`src/rtl/cu_pkg.sv`:
```
// Shared encodings for the multi-cycle RV32I control unit and its datapath muxes.
// The optional M-extension sequencing is enabled with the M_EXT_EN macro.
package cu_pkg;

    localparam logic [3:0] StReset    = 4'd0;
    localparam logic [3:0] StFetch    = 4'd1;
    localparam logic [3:0] StDecode   = 4'd2;
    localparam logic [3:0] StMemAddr  = 4'd3;
    localparam logic [3:0] StMemRead  = 4'd4;
    localparam logic [3:0] StMemWrite = 4'd5;
    localparam logic [3:0] StWbMem    = 4'd6;
    localparam logic [3:0] StExecR    = 4'd7;
    localparam logic [3:0] StExecI    = 4'd8;
    localparam logic [3:0] StExecU    = 4'd9;
    localparam logic [3:0] StWbAlu    = 4'd10;
    localparam logic [3:0] StBranch   = 4'd11;
    localparam logic [3:0] StJal      = 4'd12;
    localparam logic [3:0] StJalr     = 4'd13;
    localparam logic [3:0] StMuldiv   = 4'd14;
    localparam logic [3:0] StTrap     = 4'd15;

    localparam logic [6:0] OpLoad   = 7'b0000011;
    localparam logic [6:0] OpStore  = 7'b0100011;
    localparam logic [6:0] OpOp     = 7'b0110011;
    localparam logic [6:0] OpOpImm  = 7'b0010011;
    localparam logic [6:0] OpLui    = 7'b0110111;
    localparam logic [6:0] OpAuipc  = 7'b0010111;
    localparam logic [6:0] OpBranch = 7'b1100011;
    localparam logic [6:0] OpJal    = 7'b1101111;
    localparam logic [6:0] OpJalr   = 7'b1100111;

    localparam logic [1:0] AluSrcAPc    = 2'b00;
    localparam logic [1:0] AluSrcARs1   = 2'b01;
    localparam logic [1:0] AluSrcAOldPc = 2'b10;
    localparam logic [1:0] AluSrcAZero  = 2'b11;

    localparam logic [1:0] AluSrcBRs2  = 2'b00;
    localparam logic [1:0] AluSrcBFour = 2'b01;
    localparam logic [1:0] AluSrcBImm  = 2'b10;

    localparam logic [1:0] AluOpAdd   = 2'b00;
    localparam logic [1:0] AluOpCmp   = 2'b01;
    localparam logic [1:0] AluOpFunct = 2'b10;

    localparam logic [1:0] PcSrcAlu    = 2'b00;
    localparam logic [1:0] PcSrcAluOut = 2'b01;
    localparam logic [1:0] PcSrcJalr   = 2'b10;

    localparam logic [1:0] MemToRegAluOut = 2'b00;
    localparam logic [1:0] MemToRegMem    = 2'b01;
    localparam logic [1:0] MemToRegPc     = 2'b10;
    localparam logic [1:0] MemToRegMuldiv = 2'b11;

    // States that stall on the shared memory port's ready handshake.
    function automatic logic is_mem_wait_state(input logic [3:0] st);
        return (st == StFetch) || (st == StMemRead) || (st == StMemWrite);
    endfunction

endpackage

```
`src/rtl/multicycle_control_unit_if.sv`:
```
// Control unit <-> instruction register / datapath bundle.
// muldiv_done exists only when M_EXT_EN is defined.
interface multicycle_control_unit_if;

    logic [6:0] opcode;
    logic       funct7_0;
    logic       mem_ready;
`ifdef M_EXT_EN
    logic       muldiv_done;
`endif
    logic       pc_write;
    logic       ir_write;
    logic       reg_write;
    logic       mem_read;
    logic       mem_write;
    logic       branch;
    logic       iord;
    logic [1:0] alu_src_a;
    logic [1:0] alu_src_b;
    logic [1:0] aluop;
    logic [1:0] pc_src;
    logic [1:0] mem_to_reg;
    logic       muldiv_start;
    logic       illegal;
    logic       fault;
    logic [3:0] state_o;

    modport master (
        input  opcode, funct7_0, mem_ready,
`ifdef M_EXT_EN
        input  muldiv_done,
`endif
        output pc_write, ir_write, reg_write, mem_read, mem_write, branch, iord,
        output alu_src_a, alu_src_b, aluop, pc_src, mem_to_reg, muldiv_start,
        output illegal, fault, state_o
    );

    modport slave (
        output opcode, funct7_0, mem_ready,
`ifdef M_EXT_EN
        output muldiv_done,
`endif
        input  pc_write, ir_write, reg_write, mem_read, mem_write, branch, iord,
        input  alu_src_a, alu_src_b, aluop, pc_src, mem_to_reg, muldiv_start,
        input  illegal, fault, state_o
    );

endinterface

```
`src/rtl/cu_timeout_counter.sv`:
```
// Consecutive wait-cycle counter; expired flags the TIMEOUT_CYCLES-th wait cycle.
// TIMEOUT_CYCLES of 0 disables expiry entirely.
module cu_timeout_counter #(
    parameter int unsigned TIMEOUT_CYCLES = 255
) (
    input  logic clk,
    input  logic rst_n,
    input  logic clear,
    input  logic count,
    output logic expired
);

    localparam int unsigned W = (TIMEOUT_CYCLES > 0) ? $clog2(TIMEOUT_CYCLES + 1) : 1;
    localparam logic [W-1:0] Last = (TIMEOUT_CYCLES > 0) ? W'(TIMEOUT_CYCLES - 1) : '0;

    logic [W-1:0] cnt_q;

    // Expiry is combinational so that the fault lands on the very next state.
    assign expired = (TIMEOUT_CYCLES != 0) && count && (cnt_q == Last);

    always_ff @(posedge clk or negedge rst_n) begin
        if (!rst_n) begin
            cnt_q <= '0;
        end else if (clear) begin
            cnt_q <= '0;
        end else if (count && !expired && (TIMEOUT_CYCLES != 0)) begin
            cnt_q <= cnt_q + W'(1);
        end
    end

endmodule

```
`src/rtl/multicycle_control_unit.sv`:
```
// Moore-style multi-cycle RV32I control FSM sharing one memory port and one ALU.
// Define M_EXT_EN to add the MULDIV state that sequences an external M unit.
module multicycle_control_unit
    import cu_pkg::*;
#(
    parameter int unsigned TIMEOUT_CYCLES = 255
) (
    input logic                       clk,
    input logic                       rst_n,
    multicycle_control_unit_if.master bus
);

    logic [3:0] state_q, state_d;
    logic       illegal_q, illegal_d;
    logic       fault_q, fault_d;
    logic       waiting, expired, tmo_clear;
`ifdef M_EXT_EN
    logic       in_muldiv_q;
`else
    logic       unused_funct7;
    assign unused_funct7 = bus.funct7_0;
`endif

    always_comb begin
        waiting = is_mem_wait_state(state_q) && !bus.mem_ready;
`ifdef M_EXT_EN
        if (state_q == StMuldiv) begin
            waiting = !bus.muldiv_done;
        end
`endif
    end

    assign tmo_clear = (state_d != state_q);

    cu_timeout_counter #(
        .TIMEOUT_CYCLES(TIMEOUT_CYCLES)
    ) u_timeout (
        .clk     (clk),
        .rst_n   (rst_n),
        .clear   (tmo_clear),
        .count   (waiting),
        .expired (expired)
    );

    always_comb begin
        state_d   = state_q;
        illegal_d = illegal_q;
        fault_d   = fault_q;
        case (state_q)
            StReset:    state_d = StFetch;
            StFetch:    if (bus.mem_ready) state_d = StDecode;
            StDecode: begin
                case (bus.opcode)
                    OpLoad, OpStore: state_d = StMemAddr;
                    OpOp:            state_d = StExecR;
                    OpOpImm:         state_d = StExecI;
                    OpLui, OpAuipc:  state_d = StExecU;
                    OpBranch:        state_d = StBranch;
                    OpJal:           state_d = StJal;
                    OpJalr:          state_d = StJalr;
                    default: begin
                        state_d   = StTrap;
                        illegal_d = 1'b1;
                    end
                endcase
            end
            StMemAddr:  state_d = (bus.opcode == OpStore) ? StMemWrite : StMemRead;
            StMemRead:  if (bus.mem_ready) state_d = StWbMem;
            StMemWrite: if (bus.mem_ready) state_d = StFetch;
`ifdef M_EXT_EN
            StExecR:    state_d = bus.funct7_0 ? StMuldiv : StWbAlu;
            StMuldiv:   if (bus.muldiv_done) state_d = StFetch;
`else
            StExecR:    state_d = StWbAlu;
`endif
            StExecI, StExecU: state_d = StWbAlu;
            StWbMem, StWbAlu, StBranch, StJal, StJalr: state_d = StFetch;
            StTrap:     state_d = StTrap;
            default:    state_d = StTrap;
        endcase
        // Only reachable while still waiting, so a same-cycle ready always wins.
        if (expired) begin
            state_d = StTrap;
            fault_d = 1'b1;
        end
    end

    always_ff @(posedge clk or negedge rst_n) begin
        if (!rst_n) begin
            state_q   <= StReset;
            illegal_q <= 1'b0;
            fault_q   <= 1'b0;
        end else begin
            state_q   <= state_d;
            illegal_q <= illegal_d;
            fault_q   <= fault_d;
        end
    end

`ifdef M_EXT_EN
    always_ff @(posedge clk or negedge rst_n) begin
        if (!rst_n) begin
            in_muldiv_q <= 1'b0;
        end else begin
            in_muldiv_q <= (state_q == StMuldiv);
        end
    end
`endif

    always_comb begin
        bus.pc_write     = 1'b0;
        bus.ir_write     = 1'b0;
        bus.reg_write    = 1'b0;
        bus.mem_read     = 1'b0;
        bus.mem_write    = 1'b0;
        bus.branch       = 1'b0;
        bus.iord         = 1'b0;
        bus.alu_src_a    = AluSrcAPc;
        bus.alu_src_b    = AluSrcBRs2;
        bus.aluop        = AluOpAdd;
        bus.pc_src       = PcSrcAlu;
        bus.mem_to_reg   = MemToRegAluOut;
        bus.muldiv_start = 1'b0;
        case (state_q)
            StFetch: begin
                bus.mem_read  = 1'b1;
                bus.alu_src_b = AluSrcBFour;
                bus.ir_write  = bus.mem_ready;
                bus.pc_write  = bus.mem_ready;
            end
            StDecode: begin
                // Precompute branch/JAL target into ALUOut.
                bus.alu_src_a = AluSrcAOldPc;
                bus.alu_src_b = AluSrcBImm;
            end
            StMemAddr: begin
                bus.alu_src_a = AluSrcARs1;
                bus.alu_src_b = AluSrcBImm;
            end
            StMemRead: begin
                bus.mem_read = 1'b1;
                bus.iord     = 1'b1;
            end
            StMemWrite: begin
                bus.mem_write = 1'b1;
                bus.iord      = 1'b1;
            end
            StWbMem: begin
                bus.reg_write  = 1'b1;
                bus.mem_to_reg = MemToRegMem;
            end
            StExecR: begin
                bus.alu_src_a = AluSrcARs1;
                bus.aluop     = AluOpFunct;
            end
            StExecI: begin
                bus.alu_src_a = AluSrcARs1;
                bus.alu_src_b = AluSrcBImm;
                bus.aluop     = AluOpFunct;
            end
            StExecU: begin
                bus.alu_src_a = (bus.opcode == OpLui) ? AluSrcAZero : AluSrcAOldPc;
                bus.alu_src_b = AluSrcBImm;
            end
            StWbAlu:  bus.reg_write = 1'b1;
            StBranch: begin
                bus.alu_src_a = AluSrcARs1;
                bus.aluop     = AluOpCmp;
                bus.branch    = 1'b1;
                bus.pc_src    = PcSrcAluOut;
            end
            StJal: begin
                bus.pc_write   = 1'b1;
                bus.pc_src     = PcSrcAluOut;
                bus.reg_write  = 1'b1;
                bus.mem_to_reg = MemToRegPc;
            end
            StJalr: begin
                bus.alu_src_a  = AluSrcARs1;
                bus.alu_src_b  = AluSrcBImm;
                bus.pc_write   = 1'b1;
                bus.pc_src     = PcSrcJalr;
                bus.reg_write  = 1'b1;
                bus.mem_to_reg = MemToRegPc;
            end
`ifdef M_EXT_EN
            StMuldiv: begin
                bus.muldiv_start = !in_muldiv_q;
                bus.reg_write    = bus.muldiv_done;
                bus.mem_to_reg   = MemToRegMuldiv;
            end
`endif
            default: ;
        endcase
    end

    assign bus.illegal = illegal_q;
    assign bus.fault   = fault_q;
    assign bus.state_o = state_q;

endmodule

```
`src/flat_wrapper.sv`:
```
// flat-port wrapper written by rule: the top's interface ports become plain ports
module multicycle_control_unit_flat import cu_pkg::*;
#(
    parameter int unsigned TIMEOUT_CYCLES = 255
)
  (clk, rst_n, bus_opcode, bus_funct7_0, bus_mem_ready, bus_pc_write, bus_ir_write, bus_reg_write, bus_mem_read, bus_mem_write, bus_branch, bus_iord, bus_alu_src_a, bus_alu_src_b, bus_aluop, bus_pc_src, bus_mem_to_reg, bus_muldiv_start, bus_illegal, bus_fault, bus_state_o);
  multicycle_control_unit_if bus_i ();
  input logic clk;
  input logic rst_n;
  input wire logic [$bits(bus_i.opcode)-1:0] bus_opcode;
  input wire logic [$bits(bus_i.funct7_0)-1:0] bus_funct7_0;
  input wire logic [$bits(bus_i.mem_ready)-1:0] bus_mem_ready;
  output wire logic [$bits(bus_i.pc_write)-1:0] bus_pc_write;
  output wire logic [$bits(bus_i.ir_write)-1:0] bus_ir_write;
  output wire logic [$bits(bus_i.reg_write)-1:0] bus_reg_write;
  output wire logic [$bits(bus_i.mem_read)-1:0] bus_mem_read;
  output wire logic [$bits(bus_i.mem_write)-1:0] bus_mem_write;
  output wire logic [$bits(bus_i.branch)-1:0] bus_branch;
  output wire logic [$bits(bus_i.iord)-1:0] bus_iord;
  output wire logic [$bits(bus_i.alu_src_a)-1:0] bus_alu_src_a;
  output wire logic [$bits(bus_i.alu_src_b)-1:0] bus_alu_src_b;
  output wire logic [$bits(bus_i.aluop)-1:0] bus_aluop;
  output wire logic [$bits(bus_i.pc_src)-1:0] bus_pc_src;
  output wire logic [$bits(bus_i.mem_to_reg)-1:0] bus_mem_to_reg;
  output wire logic [$bits(bus_i.muldiv_start)-1:0] bus_muldiv_start;
  output wire logic [$bits(bus_i.illegal)-1:0] bus_illegal;
  output wire logic [$bits(bus_i.fault)-1:0] bus_fault;
  output wire logic [$bits(bus_i.state_o)-1:0] bus_state_o;
  assign bus_i.opcode = bus_opcode;
  assign bus_i.funct7_0 = bus_funct7_0;
  assign bus_i.mem_ready = bus_mem_ready;
  assign bus_pc_write = bus_i.pc_write;
  assign bus_ir_write = bus_i.ir_write;
  assign bus_reg_write = bus_i.reg_write;
  assign bus_mem_read = bus_i.mem_read;
  assign bus_mem_write = bus_i.mem_write;
  assign bus_branch = bus_i.branch;
  assign bus_iord = bus_i.iord;
  assign bus_alu_src_a = bus_i.alu_src_a;
  assign bus_alu_src_b = bus_i.alu_src_b;
  assign bus_aluop = bus_i.aluop;
  assign bus_pc_src = bus_i.pc_src;
  assign bus_mem_to_reg = bus_i.mem_to_reg;
  assign bus_muldiv_start = bus_i.muldiv_start;
  assign bus_illegal = bus_i.illegal;
  assign bus_fault = bus_i.fault;
  assign bus_state_o = bus_i.state_o;
  multicycle_control_unit #(.TIMEOUT_CYCLES(TIMEOUT_CYCLES)) u_core (.clk(clk), .rst_n(rst_n), .bus(bus_i));
endmodule
```
`config.mk`:
```
export PLATFORM = ihp-sg13g2
export DESIGN_NAME = multicycle_control_unit_flat
export DESIGN_NICKNAME = d
export VERILOG_FILES = /design/src/rtl/cu_pkg.sv /design/src/rtl/multicycle_control_unit_if.sv /design/src/rtl/cu_timeout_counter.sv /design/src/rtl/multicycle_control_unit.sv /design/src/flat_wrapper.sv
export SDC_FILE = /design/constraint.sdc
export NUM_CORES = 1
export LEC_CHECK = 0
export BUFFER_PORTS_ARGS = -buffer_cell sg13g2_buf_2
export CAP_MARGIN = 5
export CELL_PAD_IN_SITES_DETAIL_PLACEMENT = 1
export CELL_PAD_IN_SITES_GLOBAL_PLACEMENT = 2
export CORE_AREA = 24 24 112 115
export CTS_BUF_LIST = sg13g2_buf_4
export DETAILED_ROUTE_END_ITERATION = 8
export DIE_AREA = 0 0 136 139
export HOLD_SLACK_MARGIN = 0.15
export PLACE_DENSITY_LB_ADDON = 0.3
export SLEW_MARGIN = 20
export SYNTH_ARGS = -nofsm -noshare
export SYNTH_HDL_FRONTEND = slang
export SYNTH_SLANG_ARGS = --single-unit
```
`constraint.sdc`:
```
create_clock -name clk -period 1.4 [get_ports clk]
set_input_delay 0.21 -clock clk [delete_from_list [all_inputs] [get_ports clk]]
set_output_delay 0.21 -clock clk [all_outputs]
set_load 0.01 [all_outputs]
```
==> reports/qor.yml <==
dr.pass1.iters: 4
viasPerCell: 5.82
track_usage_pct: 4.21
final_area_sq_mm: 0.00276
hold_path.class: "input port to asynchronous set/reset pin"
finalCritPeriodShare_pct: 94.1
cts_made_buffers: 3
port-buffer-count: 32
cts_tree: "done"
synth_warnings: 1
whs_ns: 0.276
route.metal4.wl_um: 54
drt-total-wl_mm: 5.85
n_fill_cell: 594
p_leak_nw: 294
antenna_cells: 0
nWellTaps: 0
place_ws_ns: 0.00572
start_util_pct: 29.3
htreeDepth: 1
io_pins: 35
grt_first_pass_wirelength_mm: 9.23
timing.final.ws_setup_ns: 0.0823
path_clk_slew_ns: 0.05
placed_cell_area_sq_mm: 0.00265
final_hold_viol_count: 0
vias: 1326
gp_congestion: 0.510
overflow: 0
cts_root_buffer: "buf_4"
cp-startpoint: "u_core.bus.state_o[2]"
route.metal3.wl_mm: 2.45
multi_input_area_sq_mm: 0.00145
num_rows: 23
antenna_left: 0
antenna_found_initial: 0
ff_latch_area_sq_um: 688
tns_ns: 0
synth_nets: 184
drc: 0
timing.critical_path.mode_cell: "buf_2"
crit_chain: "buf_2 -> buf_2 -> nand2_1 -> buf_1 -> o21ai_1 -> buf_2"
cpPeakStageDelay_ns: 0.25
yosysSeqAreaShare_pct: 30.6
clock_sinks: 14
crit_family: "buffers and inverters"
clock_skew_ns: 0.00469
crit_buf_inv: 4
crit_path_max_fanout: 7
synth_cells: 173
cp-end-kind: "output port"
max_freq_mhz: 759
drtIter0Drc: 54
critPathArrivalTime_ns: 1.11
finalCriticalPeriod_ns: 1.32
wl_per_cell_um: 25.6
fanout_violations: 0
relSlewSlack_pct: 91.4
wirelength_metal2_mm: 3.34
area_growth_pct: 23.0
chipHeight_um: 139
setup_viol: 0
synth_area_sq_mm: 0.00224
synth-seq-cells: 14
maxCapViolations: 0
dieArea_sq_mm: 0.0189
worst_slew_pin_slew_ns: 0.216
grt_pass1_vias: 1412
nNetsFinal: 241
grt_max_degree: 9
status: "finished clean"
synth.distinct_cells: 29
layout-drive-gt1-share_pct: 24.1
peakVddDrop_mv: 3.73
dieWidth_um: 136
start_kind: "flip-flop"
rr_startpoint: "u_core.bus.state_o[3]"
cts_buffer_depth: 2
critical_path_required_ns: 1.19
path_class: "flip-flop to output port"
dp_hpwl_mm: 4.89
syn_area_per_cell_sq_um: 13.0
drv_slew: 0
grt_setup_unrepaired: "true"
core_sq_mm: 0.00764
slowest_stage: "dfrbpq_1"
clock_latency_ns: 0.17
powerDensity_mw_per_mm2: 775
[final cells by class]
type,instances,area share [%]
clock buffers,3,1.58
inverters,7,1.38
repair buffers,62,19.4
multi-input cells,141,52.5
flip-flops and latches,14,25.0
tie cells,1,0.263
[path summary, 6_finish.rpt]
| kind | to | slack, ns | cells past startpoint |
|---|---|---|---|
| worst min-delay path | u_core.bus.fault | 0.28 | 1 |
| max in group asynchronous | u_core.u_timeout.cnt_q[6] | 0.83 | 2 |
| worst min register to register | u_core.bus.illegal | 0.32 | 1 |
| worst max-delay path | bus_aluop[1] | 0.08 | 6 |
| min in group clk | u_core.bus.illegal | 0.32 | 1 |
| worst max register to register | u_core.u_timeout.cnt_q[7] | 0.09 | 7 |
[power breakdown]
group | switching, mW | total [mW] | internal [mW]
Clock | 0.0787 | 0.158 | 0.0791
Combinational | 0.759 | 1.31 | 0.551
Sequential | 0.0417 | 0.670 | 0.628
[through the flow]
stage / cells / power [mW] / utilization (%)
final: 228 / 2.14 / 36.1
after global routing: 228 / 2.32 / 36.1
after CTS: 226 / 2.09 / 35.4
after detailed placement: 223 / 1.92 / 34.8
after global placement: 223 / 1.90 / 34.8
after floorplan: 173 / 1.43 / -
[Yosys cell counts]
master | number | area share [%]
nand2_1 | 17 | 5.5
nor2_1 | 17 | 5.5
o21ai_1 | 15 | 6.1
dfrbpq_1 | 14 | 31
and3_1 | 12 | 6.8
a21oi_1 | 9 | 3.6
buf_1 | 9 | 2.9
xnor2_1 | 8 | 5.2
inv_1 | 7 | 1.7
and2_1 | 6 | 2.4
nand2b_1 | 6 | 2.4
nand3_1 | 6 | 2.4
nor2b_1 | 6 | 2.4
a21o_1 | 5 | 2.8
a22oi_1 | 5 | 2.4
nand4_1 | 5 | 2.4
or2_1 | 4 | 1.6
a221oi_1 | 3 | 1.9
nor3_1 | 3 | 1.2
nor4_1 | 3 | 1.5
or4_1 | 3 | 1.9
nand3b_1 | 2 | 1.1
or3_1 | 2 | 1.1
and4_1 | 1 | 0.65
buf_8 | 1 | 1.1
mux2_1 | 1 | 0.81
nor3_2 | 1 | 0.73
tielo | 1 | 0.32
xor2_1 | 1 | 0.65
[cell usage in the layout (no fill, tap or decap), types with 4 or more instances in the layout]
master and n:
dfrbpq_1 13, buf_1 19, inv_1 7, nand2_1 15, buf_4 4, and3_1 12
nand3_1 6, a21oi_1 9, buf_2 42, and2_1 6, a22oi_1 5, nand4_1 5
nor2_1 15, nor2b_1 6, o21ai_1 15, a21o_1 4, nand2b_1 6, xnor2_1 8
[per-layer routing]
layer   track usage [%]  vias up  share of wire, %
Metal3             6.64        5                42
Metal4                0        0              0.92
Metal2             10.6      591                57
Metal5                0        -                 0
Metal1                -      730                 -
[state kept, by name (all words and copies together), names as in the netlist]
signal and cells:
u_core.u_timeout.cnt_q 8, u_core.bus.state_o 4, u_core.bus.fault 1, u_core.bus.illegal 1
[what timing repair did]
item | 4_1_cts | 5_1_grt
setup buffers | 0 | 2
gates resized for setup | 1 | 13
endpoints found under the setup margin | 2 | 20
hold buffers | 0 | 0
pin swaps | 0 | 3
[logic make-up (layout without fill, tap and decap cells)]
logic type             Yosys count  after routing  synth area share, %
AND/OR/NAND/NOR                 94             94                 39.8
flip-flops                      14             14                 30.6
other                            1              1                0.324
multiplexers                     1              1                0.810
XOR/XNOR                         9              9                 5.83
AO/OA/AOI/OAI                   37             37                 16.9
buffers and inverters           17             72                 5.67
(Power assumes the default switching activity.)
